==> config.mk <==
export PLATFORM = ihp-sg13g2
export DESIGN_NAME = fht_control_flat
export DESIGN_NICKNAME = d
export VERILOG_FILES = /design/src/rtl/fht_pkg.sv /design/src/rtl/fht_control_if.sv /design/src/rtl/fht_delay_line.sv /design/src/rtl/fht_control.sv /design/src/flat_wrapper.sv
export SDC_FILE = /design/constraint.sdc
export NUM_CORES = 1
export LEC_CHECK = 0
export BUFFER_PORTS_ARGS = -buffer_cell sg13g2_buf_2
export CAP_MARGIN = 10
export CORE_MARGIN = 30
export CORE_UTILIZATION = 50
export CTS_CLUSTER_SIZE = 6
export DETAILED_ROUTE_END_ITERATION = 7
export PLACE_DENSITY_LB_ADDON = 0.15
export SYNTH_ARGS = -nofsm -noshare
export SYNTH_HDL_FRONTEND = slang
export SYNTH_SLANG_ARGS = --single-unit
export TNS_END_PERCENT = 50
==> constraint.sdc <==
create_clock -name iCLK -period 1.9 [get_ports iCLK]
set_input_delay 0.19 -clock iCLK [delete_from_list [all_inputs] [get_ports iCLK]]
set_output_delay 0.19 -clock iCLK [all_outputs]
set_load 0.02 [all_outputs]
==> src/rtl/fht_pkg.sv <==
// Shared definitions for the FHT address/sequencing controller:
// default geometry, derived sizes and the bit-reverse helper used by stage 0.
package fht_pkg;

  localparam int A_BIT_DEF = 6;
  localparam int LAT_DEF   = 4;
  localparam int D_DEF     = 1 << A_BIT_DEF;
  localparam int N_STAGES_DEF = A_BIT_DEF + 1;

  typedef enum logic {
    ST_IDLE = 1'b0,
    ST_RUN  = 1'b1
  } fht_state_e;

  function automatic int bank_depth(input int a_bit);
    return 1 << a_bit;
  endfunction

  function automatic int stage_width(input int a_bit);
    return $clog2(a_bit + 1);
  endfunction

  // Reverses the low w bits of v; bits above w come back as zero.
  function automatic logic [31:0] bit_reverse(input logic [31:0] v, input int w);
    logic [31:0] r;
    r = '0;
    for (int i = 0; i < 32; i++) begin
      if (i < w) r[w-1-i] = v[i];
    end
    return r;
  endfunction

endpackage

==> src/rtl/fht_control_if.sv <==
// Sequencing/address bundle between the FHT controller and the bank RAMs,
// butterfly datapath and the host that launches a transform.
interface fht_control_if
  import fht_pkg::*;
#(
  parameter int A_BIT = A_BIT_DEF
) ();

  logic             iSTART;
  logic             oST_ZERO;
  logic             oST_LAST;
  logic             o2ND_PART_SUBSEC;
  logic [A_BIT-1:0] oSECTOR;
  logic [A_BIT-1:0] oADDR_RD_0;
  logic [A_BIT-1:0] oADDR_RD_1;
  logic [A_BIT-1:0] oADDR_RD_2;
  logic [A_BIT-1:0] oADDR_RD_3;
  logic [A_BIT-1:0] oADDR_WR;
  logic [A_BIT-1:0] oADDR_WR_BIAS;
  logic [A_BIT-1:0] oADDR_COEF;
  logic             oWE_A;
  logic             oWE_B;
  logic             oSOURCE_DATA;
  logic             oSOURCE_CONT;
  logic             oRDY;

  // master: the controller driving addresses; slave: host/datapath side
  modport master (
    input  iSTART,
    output oST_ZERO, oST_LAST, o2ND_PART_SUBSEC, oSECTOR,
    output oADDR_RD_0, oADDR_RD_1, oADDR_RD_2, oADDR_RD_3,
    output oADDR_WR, oADDR_WR_BIAS, oADDR_COEF,
    output oWE_A, oWE_B, oSOURCE_DATA, oSOURCE_CONT, oRDY
  );

  modport slave (
    output iSTART,
    input  oST_ZERO, oST_LAST, o2ND_PART_SUBSEC, oSECTOR,
    input  oADDR_RD_0, oADDR_RD_1, oADDR_RD_2, oADDR_RD_3,
    input  oADDR_WR, oADDR_WR_BIAS, oADDR_COEF,
    input  oWE_A, oWE_B, oSOURCE_DATA, oSOURCE_CONT, oRDY
  );

endinterface

==> src/rtl/fht_delay_line.sv <==
// LAT-deep register shift line; aligns read-side addresses and the read
// strobe with the write side of the butterfly pipeline.
module fht_delay_line #(
  parameter int W   = 1,
  parameter int LAT = 4
) (
  input  logic         clk,
  input  logic         rst,
  input  logic [W-1:0] din,
  output logic [W-1:0] dout
);

  logic [W-1:0] sr_p [LAT];

  always_ff @(posedge clk or posedge rst) begin
    if (rst) begin
      for (int i = 0; i < LAT; i++) sr_p[i] <= '0;
    end else begin
      sr_p[0] <= din;
      for (int i = 1; i < LAT; i++) sr_p[i] <= sr_p[i-1];
    end
  end

  assign dout = sr_p[LAT-1];

endmodule

==> src/rtl/fht_control.sv <==
// Address and sequencing controller for an in-place ping-pong 4-bank FHT:
// stage 0 bit-reversed 4-point pass, then stages 1..A_BIT of radix-2 butterflies.
module fht_control
  import fht_pkg::*;
#(
  parameter int A_BIT = A_BIT_DEF,
  parameter int LAT   = LAT_DEF
) (
  input  logic           iCLK,
  input  logic           iRESET,
  fht_control_if.master  bus
);

  localparam int D  = bank_depth(A_BIT);
  localparam int SW = stage_width(A_BIT);

  fht_state_e       state, state_nxt;
  logic [SW-1:0]    stage, stage_nxt;
  logic [A_BIT-1:0] cnt, cnt_nxt;
  logic             EOF_READ, eof_nxt;

  logic             running;
  logic             rd_act;
  logic [A_BIT-1:0] addr_rd;
  logic [A_BIT-1:0] addr_rd_bias;
  logic [A_BIT-1:0] sector;
  logic [A_BIT-1:0] coef;
  logic             part2;
  logic [A_BIT-1:0] mask;
  logic [A_BIT-1:0] hmask;
  logic [A_BIT-1:0] offset;

  logic             we_p;
  logic [A_BIT-1:0] addr_wr_p;
  logic [A_BIT-1:0] bias_wr_p;

  always_ff @(posedge iCLK or posedge iRESET) begin
    if (iRESET) begin
      state    <= ST_IDLE;
      stage    <= '0;
      cnt      <= '0;
      EOF_READ <= 1'b0;
    end else begin
      state    <= state_nxt;
      stage    <= stage_nxt;
      cnt      <= cnt_nxt;
      EOF_READ <= eof_nxt;
    end
  end

  // cnt is reused during the drain phase to count the LAT flush clocks.
  always_comb begin
    state_nxt = state;
    stage_nxt = stage;
    cnt_nxt   = cnt;
    eof_nxt   = EOF_READ;
    case (state)
      ST_IDLE: begin
        if (bus.iSTART) begin
          state_nxt = ST_RUN;
          stage_nxt = '0;
          cnt_nxt   = '0;
          eof_nxt   = 1'b0;
        end
      end
      ST_RUN: begin
        if (!EOF_READ) begin
          if (cnt == A_BIT'(D - 1)) begin
            eof_nxt = 1'b1;
            cnt_nxt = '0;
          end else begin
            cnt_nxt = cnt + 1'b1;
          end
        end else if (cnt == A_BIT'(LAT - 1)) begin
          eof_nxt = 1'b0;
          cnt_nxt = '0;
          if (stage == SW'(A_BIT)) state_nxt = ST_IDLE;
          else                     stage_nxt = stage + 1'b1;
        end else begin
          cnt_nxt = cnt + 1'b1;
        end
      end
      default: state_nxt = ST_IDLE;
    endcase
  end

  assign running = (state == ST_RUN);
  assign rd_act  = running && !EOF_READ;

  // Sector of length 2^stage: mask selects the in-sector offset bits,
  // hmask the offset within the half sector.
  always_comb begin
    mask = '0;
    for (int i = 0; i < A_BIT; i++) begin
      if (i < int'(stage)) mask[i] = 1'b1;
    end
    hmask  = mask >> 1;
    offset = cnt & mask;

    addr_rd      = '0;
    addr_rd_bias = '0;
    sector       = '0;
    part2        = 1'b0;
    coef         = '0;
    if (rd_act) begin
      if (stage == '0) begin
        addr_rd      = A_BIT'(bit_reverse(32'(cnt), A_BIT));
        addr_rd_bias = addr_rd;
      end else begin
        addr_rd      = cnt;
        addr_rd_bias = (cnt & ~mask) | ((A_BIT'(0) - offset) & mask);
        sector       = cnt >> stage;
        part2        = |(cnt & mask & ~hmask);
        coef         = (cnt & hmask) << (SW'(A_BIT) - stage);
      end
    end
  end

  // read side -> write side, LAT clocks of butterfly latency
  fht_delay_line #(
    .W   (2 * A_BIT + 1),
    .LAT (LAT)
  ) u_wr_dly (
    .clk  (iCLK),
    .rst  (iRESET),
    .din  ({rd_act, addr_rd, addr_rd_bias}),
    .dout ({we_p, addr_wr_p, bias_wr_p})
  );

  assign bus.oRDY             = !running;
  assign bus.oSOURCE_CONT     = running;
  assign bus.oST_ZERO         = running && (stage == '0);
  assign bus.oST_LAST         = running && (stage == SW'(A_BIT));
  assign bus.oSOURCE_DATA     = running && stage[0];
  assign bus.o2ND_PART_SUBSEC = part2;
  assign bus.oSECTOR          = sector;
  assign bus.oADDR_RD_0       = addr_rd;
  assign bus.oADDR_RD_1       = addr_rd;
  assign bus.oADDR_RD_2       = addr_rd_bias;
  assign bus.oADDR_RD_3       = addr_rd_bias;
  assign bus.oADDR_WR         = addr_wr_p;
  assign bus.oADDR_WR_BIAS    = bias_wr_p;
  assign bus.oADDR_COEF       = coef;
  assign bus.oWE_A            = we_p && running && stage[0];
  assign bus.oWE_B            = we_p && running && !stage[0];

endmodule

==> src/flat_wrapper.sv <==
// flat-port wrapper written by rule: the top's interface ports become plain ports
module fht_control_flat import fht_pkg::*;
#(
  parameter int A_BIT = A_BIT_DEF,
  parameter int LAT   = LAT_DEF
)
  (iCLK, iRESET, bus_iSTART, bus_oST_ZERO, bus_oST_LAST, bus_o2ND_PART_SUBSEC, bus_oSECTOR, bus_oADDR_RD_0, bus_oADDR_RD_1, bus_oADDR_RD_2, bus_oADDR_RD_3, bus_oADDR_WR, bus_oADDR_WR_BIAS, bus_oADDR_COEF, bus_oWE_A, bus_oWE_B, bus_oSOURCE_DATA, bus_oSOURCE_CONT, bus_oRDY);
  fht_control_if #(.A_BIT(A_BIT)) bus_i ();
  input  logic iCLK;
  input  logic iRESET;
  input wire logic [$bits(bus_i.iSTART)-1:0] bus_iSTART;
  output wire logic [$bits(bus_i.oST_ZERO)-1:0] bus_oST_ZERO;
  output wire logic [$bits(bus_i.oST_LAST)-1:0] bus_oST_LAST;
  output wire logic [$bits(bus_i.o2ND_PART_SUBSEC)-1:0] bus_o2ND_PART_SUBSEC;
  output wire logic [$bits(bus_i.oSECTOR)-1:0] bus_oSECTOR;
  output wire logic [$bits(bus_i.oADDR_RD_0)-1:0] bus_oADDR_RD_0;
  output wire logic [$bits(bus_i.oADDR_RD_1)-1:0] bus_oADDR_RD_1;
  output wire logic [$bits(bus_i.oADDR_RD_2)-1:0] bus_oADDR_RD_2;
  output wire logic [$bits(bus_i.oADDR_RD_3)-1:0] bus_oADDR_RD_3;
  output wire logic [$bits(bus_i.oADDR_WR)-1:0] bus_oADDR_WR;
  output wire logic [$bits(bus_i.oADDR_WR_BIAS)-1:0] bus_oADDR_WR_BIAS;
  output wire logic [$bits(bus_i.oADDR_COEF)-1:0] bus_oADDR_COEF;
  output wire logic [$bits(bus_i.oWE_A)-1:0] bus_oWE_A;
  output wire logic [$bits(bus_i.oWE_B)-1:0] bus_oWE_B;
  output wire logic [$bits(bus_i.oSOURCE_DATA)-1:0] bus_oSOURCE_DATA;
  output wire logic [$bits(bus_i.oSOURCE_CONT)-1:0] bus_oSOURCE_CONT;
  output wire logic [$bits(bus_i.oRDY)-1:0] bus_oRDY;
  assign bus_i.iSTART = bus_iSTART;
  assign bus_oST_ZERO = bus_i.oST_ZERO;
  assign bus_oST_LAST = bus_i.oST_LAST;
  assign bus_o2ND_PART_SUBSEC = bus_i.o2ND_PART_SUBSEC;
  assign bus_oSECTOR = bus_i.oSECTOR;
  assign bus_oADDR_RD_0 = bus_i.oADDR_RD_0;
  assign bus_oADDR_RD_1 = bus_i.oADDR_RD_1;
  assign bus_oADDR_RD_2 = bus_i.oADDR_RD_2;
  assign bus_oADDR_RD_3 = bus_i.oADDR_RD_3;
  assign bus_oADDR_WR = bus_i.oADDR_WR;
  assign bus_oADDR_WR_BIAS = bus_i.oADDR_WR_BIAS;
  assign bus_oADDR_COEF = bus_i.oADDR_COEF;
  assign bus_oWE_A = bus_i.oWE_A;
  assign bus_oWE_B = bus_i.oWE_B;
  assign bus_oSOURCE_DATA = bus_i.oSOURCE_DATA;
  assign bus_oSOURCE_CONT = bus_i.oSOURCE_CONT;
  assign bus_oRDY = bus_i.oRDY;
  fht_control #(.A_BIT(A_BIT), .LAT(LAT)) u_core (.iCLK(iCLK), .iRESET(iRESET), .bus(bus_i));
endmodule
======== After elaboration in Yosys (flattened, before gate mapping) ========
Index checks and enable logic that the tools add are counted.
word-level totals
  register bits ........................... 63
  bits of input ports ..................... 3
  output and inout bits ................... 56
cells by class
  add/subtract/negate cells ............... 4
  magnitude comparators ................... 6
  equal/unequal tests ..................... 7
  shift-type cells ........................ 2
  mux-type cells .......................... 36
  bitwise operators ....................... 9
  reductions and logical operators ........ 13
operator list
  operator                                                                     count
  6-bit 2-to-1 mux                                                             12
  6-bit bitwise AND                                                            4
  1-bit 2-to-1 mux                                                             16
  3-bit 2-to-1 mux                                                             4
  6-bit case mux with 2 select lines                                           1
  2-bit != test, second input constant                                         4
  1-bit logical AND                                                            7
  6-bit by 1-bit adder with 6-bit output, second input constant                1
  6-bit by 5-bit bitwise AND with 6-bit output                                 1
  6-bit by 2-bit equality test with 1-bit output, second input constant        1
  6-bit equality test, second input constant                                   1
  1-bit by 3-bit less-than comparator with 1-bit output, first input constant  2
  2-bit by 3-bit less-than comparator with 1-bit output, first input constant  2
  3-bit less-than comparator, first input constant                             2
  5-bit NOT with 6-bit output                                                  1
  6-bit NOT                                                                    1
  6-bit bitwise OR                                                             1
  3-bit case mux with 2 select lines                                           1
  6-bit OR reduction                                                           1
  6-bit by 3-bit << shifter with 6-bit output                                  1
  6-bit by 3-bit right shift with 6-bit output                                 1
  1-bit by 6-bit subtractor with 6-bit output, first input constant            1
  1-bit case mux with 2 select lines                                           2
  4-bit AND reduction                                                          1
  6 further kinds                                                              8

======== Longest topological paths before layout ========
Gate-level depths: netlist of the first run.
  word-level depth ........................ 8
  depth in mapped cells ................... 7
  mapped depth without buffers ............ 4

======== By module ========
A second synthesis of the first run with hierarchy kept.
second synthesis, totals
  cell total of the unflattened synthesis .. 274
  area, all modules ....................... 5087.4 um2
by module, submodules not included
  module          times used  cells an instance  area an instance (um2)  seq. area each (um2)
  fht_delay_line  1           66                 2649.0                  2547.4
  fht_control     1           208                2438.4                  538.9

======== Worst setup path before layout of the first run ========
OpenSTA, ideal clock, no wires.
  path kind ............................... register -> output
  from .................................... register u_core.stage[0]
  to ...................................... output port bus_oADDR_RD_3[2]
  arrival time ............................ 1.110 ns
  path slack .............................. 0.600 ns
  stages on the path, launching flop included .. 7
  cells stage by stage .................... dfrbpq_1 > buf_1 > buf_1 > or3_1 > a21oi_1 > nor3_1 > buf_1
between the ends
  cells in the longest elaborated chain, start to end .. 8
  elaborated cells on any way between the ends .. 15
  those cells by class .................... add/sub (1); order compare (3); mux (5); bitwise (5); reduce/logical (1)
RTL lines
  what                                                                                                                            line                text
  start, declared                                                                                                                 fht_control.sv:18   logic [SW-1:0] stage, stage_nxt;
  start signal, assigned                                                                                                          fht_control.sv:45   stage <= stage_nxt;
  1-bit by 3-bit less-than comparator with 1-bit output or 2-bit by 3-bit less-than comparator with 1-bit output (tied branches)  fht_control.sv:95   if (i < int'(stage)) mask[i] = 1'b1;
  1-bit 2-to-1 mux                                                                                                                fht_control.sv:95
  6-bit bitwise AND                                                                                                               fht_control.sv:98   offset = cnt & mask;
  1-bit by 6-bit subtractor with 6-bit output                                                                                     fht_control.sv:111  addr_rd_bias = (cnt & ~mask) | ((A_BIT'(0) - offset) & mask);
  6-bit bitwise AND                                                                                                               fht_control.sv:111
  6-bit bitwise OR                                                                                                                fht_control.sv:111
  6-bit 2-to-1 mux *                                                                                                              fht_control.sv:106  if (stage == '0) begin
  6-bit 2-to-1 mux *                                                                                                              fht_control.sv:105  if (rd_act) begin
  end, declared                                                                                                                   flat_wrapper.sv:19  output wire logic [$bits(bus_i.oADDR_RD_3)-1:0] bus_oADDR_RD_3;
Every way passes the cells marked *; elsewhere a longest branch is shown, timed or not.

======== Worst setup path in the final report of the first run ========
  from .................................... register u_core.stage[1]
  to ...................................... output port bus_oSECTOR[2]
between the ends
  cells in the longest elaborated chain, start to end .. 3
  elaborated cells on any way between the ends .. 4
  those cells by class .................... shift (1); mux (2); reduce/logical (1)
RTL lines
  what                                                                               line                                    text
  6-bit by 3-bit right shift with 6-bit output or 3-bit logical NOT (tied branches)  fht_control.sv:112, fht_control.sv:106
  6-bit 2-to-1 mux *                                                                 fht_control.sv:106
  6-bit 2-to-1 mux *                                                                 fht_control.sv:105
  end, declared                                                                      flat_wrapper.sv:15                      output wire logic [$bits(bus_i.oSECTOR)-1:0] bus_oSECTOR;
Marks and branches as above.

==> impl_metrics.py, run 1 <==
metrics = {
    "run_status": {
        "status": "complete, but fails checks",
        "failed_checks": "fanout limit",
    },
    "route": {
        "dr_wl_metal3_um": 3820,
        "wl_metal4_um": 264,
        "wl_metal2_um": 4920,
        "wire_per_inst_um": 27.2,
        "drc_errors": 0,
        "wl_um": 9020,
        "ant_nets": 0,
        "vias": 1997,
        "dr.pass1.iters": 4,
        "drt_iter0_drc": 139,
        "viasPerCell": 6.03,
    },
    "sta": {
        "period_needed_ns": 1.71,
        "setup_tns_ns": 0,
        "slew_violations": 0,
        "rsz0062_at_grt": "no",
        "maxSlewHeadroom_pct": 87.9,
        "drv_fanout": 1,
        "finalCritPeriodShare_pct": 89.8,
        "finalSetupViolCount": 0,
        "finalHoldViolations": 0,
        "max_freq_mhz": 586,
        "worst_slew_pin_slew_ns": 0.303,
        "clock_skew_ns": 0.00411,
    },
    "synthesis": {
        "synth.avg_cell_area_um2": 18.1,
        "yosys_register_bits": 59,
        "syn_area_um2": 4850,
        "yosys.area_share.simple_pct": 18.1,
        "yosysWarnings": 1,
        "synth_cell_types": 31,
        "seq_area_frac_synth_pct": 59.6,
        "synth_comb_area_leader": "simple AND/OR/NAND/NOR gates",
        "synthXorXnorAreaFrac_pct": 0.599,
        "muxShareOfSynthArea_pct": 2.62,
        "postSynthCellCount": 268,
        "synth_compound_area_share_pct": 9.83,
    },
    "cts": {
        "cts_sinks": 59,
        "clockBufferDepth": 2,
        "htree_num_levels": 4,
        "postCtsResizedCells": 0,
        "postCtsSetupBuffers": 0,
        "cts_tree": "done",
        "ctsHoldBuffers": 0,
        "insertion_delay_ns": 0.32,
        "clock_tree.root_cell": "buf_4",
        "cts_buffers": 17,
        "clk_pin_slew_ns": 0.03,
    },
    "global_routing": {
        "antenna_found_initial": 0,
        "grt_max_degree": 17,
        "track_usage_pct": 4.82,
        "overflow": 0,
        "grt_pass1_wl_um": 13400,
        "grt_pass1_vias": 1971,
    },
    "power_and_ir_drop": {
        "switching_power_uw": 1640,
        "power_density_nw_per_um2": 943,
        "p_sw_share_pct": 31.0,
        "leakage_uw": 0.266,
        "p_seq_share_pct": 46.4,
        "p_clk_share_pct": 18.7,
        "peakVddDrop_mv": 9.82,
        "comb_power_share_pct": 34.9,
        "p_int_uw": 3660,
    },
    "worst_setup_path": {
        "path_buf_inv": 4,
        "rrSetupSlack_ns": 0.68,
        "arrival_ns": 1.52,
        "critical_path.cell_chain": "buf_1 -> inv_1 -> buf_1 -> nor2_1 -> a22oi_1 -> nor3_1 -> buf_2",
        "slowest_stage": "dfrbpq_1",
        "required_ns": 1.71,
        "critPathTopFamily": "buffers and inverters",
        "critPathKind": "reg -> out",
        "cp_max_fo": 8,
        "end_kind": "primary output",
        "critPathLaunchType": "register",
        "cp_common_cell": "buf_1",
        "cp_slowest_stage_delay_ns": 0.21,
    },
    "floorplan": {
        "core_area_um2": 9250,
        "initial_core_util_pct": 52.4,
        "nWellTaps": 0,
        "pin_count": 59,
        "die_w_um": 158,
        "dieArea_um2": 25100,
        "fp-row-count": 25,
        "die_height_um": 158,
    },
    "place": {
        "finalWeightedCongestion": 0.527,
        "placed_cell_area_um2": 5200,
        "dpl.hpwl_um": 6800,
        "port_buffers": 56,
    },
    "cells_and_area": {
        "fin_area_um2": 5620,
        "nets": 331,
        "drive_gt1_share_pct": 23.9,
        "fillers": 464,
        "antennaDiodeCount": 0,
        "area_delta_synth_final_pct": 15.9,
        "layout_common_cells": "buf_2 (59), dfrbpq_1 (59), buf_1 (29)",
    },
    "min_path": {
        "hold_class": "in -> reg",
    },
    "flow_run": {
        "cap_violations": 0,
    },
}
-- synth_stat cells --
master | number | area, µm²
or3_1 | 4 | 50.8
a21o_1 | 5 | 63.5
nor3_1 | 12 | 109
tielo | 1 | 7.26
buf_1 | 41 | 298
inv_1 | 7 | 38.1
nor2_2 | 1 | 10.9
xor2_1 | 1 | 14.5
nor2b_1 | 6 | 54.4
nand2b_1 | 10 | 90.7
nor3_2 | 1 | 16.3
buf_8 | 2 | 47.2
and2_1 | 5 | 45.4
o21ai_1 | 16 | 145
nand3_1 | 10 | 90.7
nand4_1 | 2 | 21.8
buf_2 | 3 | 27.2
dfrbpq_1 | 59 | 2890
mux2_1 | 7 | 127
and3_1 | 1 | 12.7
a22oi_1 | 7 | 75.9
and4_1 | 3 | 43.5
nor4_1 | 3 | 32.7
xnor2_1 | 1 | 14.5
nor4_2 | 1 | 21.8
nand2_1 | 23 | 167
nand3b_1 | 2 | 25.4
nor2_1 | 12 | 87.1
a221oi_1 | 2 | 29.0
buf_4 | 2 | 29.0
a21oi_1 | 18 | 163
-- layout make-up --
class                   count  area, µm²  share of cell area (%)
repair buffers             88        746                    13.3
inverters                   7       38.1                   0.678
flip-flops and latches     59       2890                    51.4
clock buffers              17        392                    6.97
tie cells                   2       14.5                   0.258
clock inverters             5       27.2                   0.484
multi-input cells         153       1510                    26.9
-- final timing paths --
path	startpoint	end	cells after the start
setup / recovery	u_core.stage[1]	bus_oSECTOR[2]	7
setup reg to reg	u_core.cnt[3]	u_core.stage[2]	5
hold / removal	bus_iSTART	u_core.cnt[5]	3
hold reg to reg	u_core.u_wr_dly.sr_p[33]	u_core.u_wr_dly.sr_p[20]	0
min in group asynchronous	iRESET	u_core.u_wr_dly.sr_p[43]	2
max in group asynchronous	iRESET	u_core.cnt[0]	4
-- cell families (layout without fill, tap and decap cells) --
group           after synthesis  count (layout)
compound gates               48              48
mux                           7               7
other cells                   1               2
simple gates                 96              96
xor+xnor                      2               2
flops                        59              59
buf+inv                      55             117
-- state kept, by name (all words and copies together), names as in the netlist --
signal / flops
u_core.u_wr_dly.sr_p: 36
u_core.stage: 3
u_core.u_wr_dly.dout: 12
u_core.EOF_READ: 1
u_core.cnt: 6
u_core.bus.oSOURCE_CONT: 1
-- power groups by stage --
| stage | clock, µW | combinational, µW | sequential (µW) |
|---|---|---|---|
| CTS | 1010 | 1880 | 2470 |
| finish | 989 | 1850 | 2460 |
| global placement | 0 | 1870 | 2470 |
| detailed placement | 0 | 1880 | 2480 |
| floorplan | 0 | 1370 | 2390 |
| global route | 1050 | 2020 | 2500 |
-- stage by stage --
step	total power [µW]	setup slack, ns	utilization, %	cells	hold slack (ns)
CTS	5360	0.189	60.7	331	0.0889
global route	5570	0.0478	60.7	331	0.0929
detailed placement	4360	0.540	56.2	309	0.184
global placement	4340	0.510	56.2	309	0.184
finish	5300	0.194	60.7	331	0.100
floorplan	3770	0.467	-	269	0.184
-- layer usage --
layer / vias to the layer above / share of wire, % / global-route usage, %
Metal5: - / 0.078 / 0
Metal4: 2 / 2.9 / 0
Metal3: 47 / 42 / 7.31
Metal2: 900 / 55 / 12.6
Metal1: 1048 / - / -
-- worst reg2reg max path, stage delays in order (launching register included) --
cell and delay, ns:
dfrbpq_1 0.21, buf_1 0.14, nor4_2 0.18, and4_1 0.29, nand3_1 0.14, mux2_1 0.15
(Power assumes the default switching activity.)
==> run 2: changes to the inputs <==
==> constraint.sdc (replaced) <==
create_clock -name iCLK -period 1.9 [get_ports iCLK]
set_input_delay 0.19 -clock iCLK [delete_from_list [all_inputs] [get_ports iCLK]]
set_output_delay 0.19 -clock iCLK [all_outputs]
set_load 0.01 [all_outputs]
==> run 2 against run 1 <==
The run still ends with fanout limit unresolved. Count of clock-buffer cells in the layout is the same. Via count is essentially flat. Non-clock buffer count grew 1. Setup slack gained 0.0081 ns. Combinational power shrank 11%. Final cell count grew 0.30%. Die area is the same. Power shrank 4.0%. Flip-flop and latch count is the same. Core utilization grew 0.059 points. Critical path type unchanged.
==> impl_metrics.py, run 2 (same netlist as run 1, synthesis figures left out) <==
metrics = {
    "floorplan": {
        "die_w_um": 158,
        "nWellTaps": 0,
        "core_area_um2": 9250,
        "fp-row-count": 25,
        "die_height_um": 158,
        "pin_count": 59,
        "dieArea_um2": 25100,
        "initial_core_util_pct": 52.4,
    },
    "cts": {
        "htree_num_levels": 4,
        "ctsHoldBuffers": 0,
        "clk_pin_slew_ns": 0.03,
        "postCtsResizedCells": 0,
        "clockBufferDepth": 2,
        "insertion_delay_ns": 0.33,
        "cts_buffers": 17,
        "postCtsSetupBuffers": 0,
        "cts_sinks": 59,
        "cts_tree": "done",
        "clock_tree.root_cell": "buf_4",
    },
    "worst_setup_path": {
        "reg2reg_depth": 5,
        "arrival_ns": 1.51,
        "worstReg2RegStart": "u_core.cnt[2]",
        "slowest_stage": "dfrbpq_1",
        "critPathKind": "reg -> out",
        "required_ns": 1.71,
        "path_buf_inv": 4,
        "startpoint": "u_core.stage[1]",
        "cp_num_cells": 7,
        "critical_path.cell_chain": "buf_1 -> inv_1 -> buf_1 -> nor2_1 -> a22oi_1 -> nor3_1 -> buf_2",
        "rrSetupSlack_ns": 0.69,
        "setup.worst_path.end": "bus_oSECTOR[3]",
        "critPathLaunchType": "register",
        "cp_max_fo": 8,
        "critPathTopFamily": "buffers and inverters",
        "cp_slowest_stage_delay_ns": 0.22,
        "reg2reg_to": "u_core.stage[2]",
        "end_kind": "primary output",
        "cp_common_cell": "buf_1",
    },
    "route": {
        "viasPerCell": 6.02,
        "drt_iter0_drc": 200,
        "dr.pass1.iters": 4,
        "wl_metal4_um": 171,
        "ant_nets": 0,
        "dr_wl_metal3_um": 3670,
        "wire_per_inst_um": 26.4,
        "vias": 1998,
        "wl_um": 8780,
        "wl_metal2_um": 4930,
        "drc_errors": 0,
    },
    "global_routing": {
        "antenna_found_initial": 0,
        "grt_max_degree": 17,
        "grt_pass1_wl_um": 13200,
        "overflow": 0,
        "track_usage_pct": 4.74,
        "grt_pass1_vias": 1900,
    },
    "sta": {
        "finalSetupViolCount": 0,
        "setup_tns_ns": 0,
        "period_needed_ns": 1.70,
        "worst_slew_pin_slew_ns": 0.286,
        "clock_skew_ns": 0.00968,
        "finalHoldViolations": 0,
        "max_freq_mhz": 589,
        "maxSlewHeadroom_pct": 88.6,
        "drv_fanout": 1,
        "finalCritPeriodShare_pct": 89.4,
        "slew_violations": 0,
        "rsz0062_at_grt": "no",
    },
    "cells_and_area": {
        "nets": 332,
        "drive_gt1_share_pct": 23.5,
        "layout_common_cells": "dfrbpq_1 (59), buf_2 (58), buf_1 (31)",
        "mostFrequentLayoutCell": "dfrbpq_1",
        "utilization_pct": 60.8,
        "largest-register": "u_core.u_wr_dly.sr_p",
        "antennaDiodeCount": 0,
        "area_delta_synth_final_pct": 16.0,
        "largest_reg_flops": 36,
    },
    "power_and_ir_drop": {
        "power_density_nw_per_um2": 905,
        "leakage_uw": 0.262,
        "peakVddDrop_mv": 7.26,
    },
    "run_status": {
        "failed_checks": "fanout limit",
        "status": "complete, but fails checks",
    },
    "place": {
        "dpl.hpwl_um": 6770,
        "finalWeightedCongestion": 0.531,
        "port_buffers": 56,
    },
    "min_path": {
        "hold_class": "in -> reg",
    },
    "flow_run": {
        "cap_violations": 0,
    },
}
-- run 2: changes by cell type in the layout (fill, tap and decap cells not counted), sizes merged --
cell	delta
buf	+1
-- run 2: worst min-delay path by stage --
stage                                   from                       end  cells after the start
floorplan           u_core.u_wr_dly.sr_p[23]  u_core.u_wr_dly.dout[10]                      0
global placement    u_core.u_wr_dly.sr_p[32]  u_core.u_wr_dly.sr_p[19]                      0
detailed placement  u_core.u_wr_dly.sr_p[24]  u_core.u_wr_dly.dout[11]                      0
CTS                               bus_iSTART             u_core.cnt[5]                      3
global route                      bus_iSTART             u_core.cnt[5]                      3
finish                            bus_iSTART             u_core.cnt[5]                      3
-- run 2: report_power, final --
part	internal (µW)	total (µW)	switching [µW]
combinational	693	1650	960
clock	640	983	343
sequential	2320	2460	131
-- run 2: layout make-up --
| type | count | area, µm² |
|---|---|---|
| clock inverters | 5 | 27.2 |
| fillers | 476 | 3630 |
| tie cells | 2 | 14.5 |
| repair buffers | 89 | 751 |
| flip-flops and latches | 59 | 2890 |
| clock buffers | 17 | 392 |
| inverters | 7 | 38.1 |
| multi-input cells | 153 | 1510 |
-- run 2: metal layers --
layer	up-vias	global-route usage, %	share of wire [%]
Metal1	1055	-	-
Metal2	896	12.8	56
Metal3	45	6.87	42
Metal4	2	0	1.9
Metal5	-	0	0.080
-- run 2: metrics by stage --
| step | hold slack (ns) | cell area, µm² | worst slack, ns | instances | power [µW] |
|---|---|---|---|---|---|
| 6_report | 0.0926 | 5630 | 0.202 | 332 | 5090 |
| 5_1_grt | 0.0625 | 5630 | 0.121 | 332 | 5360 |
| 4_1_cts | 0.0807 | 5630 | 0.223 | 332 | 5140 |
| 3_5_place_dp | 0.184 | 5210 | 0.586 | 310 | 4140 |
| 3_3_place_gp | 0.184 | 5210 | 0.601 | 310 | 4130 |
| 2_1_floorplan | 0.184 | 4860 | 0.467 | 269 | 3560 |
-- run 2: tightest hold or removal path: cells and delay by family --
kind | cells | cell delay (ns)
buf+inv | 1 | 0.08
compound gates | 1 | 0.08
simple gates | 1 | 0.04
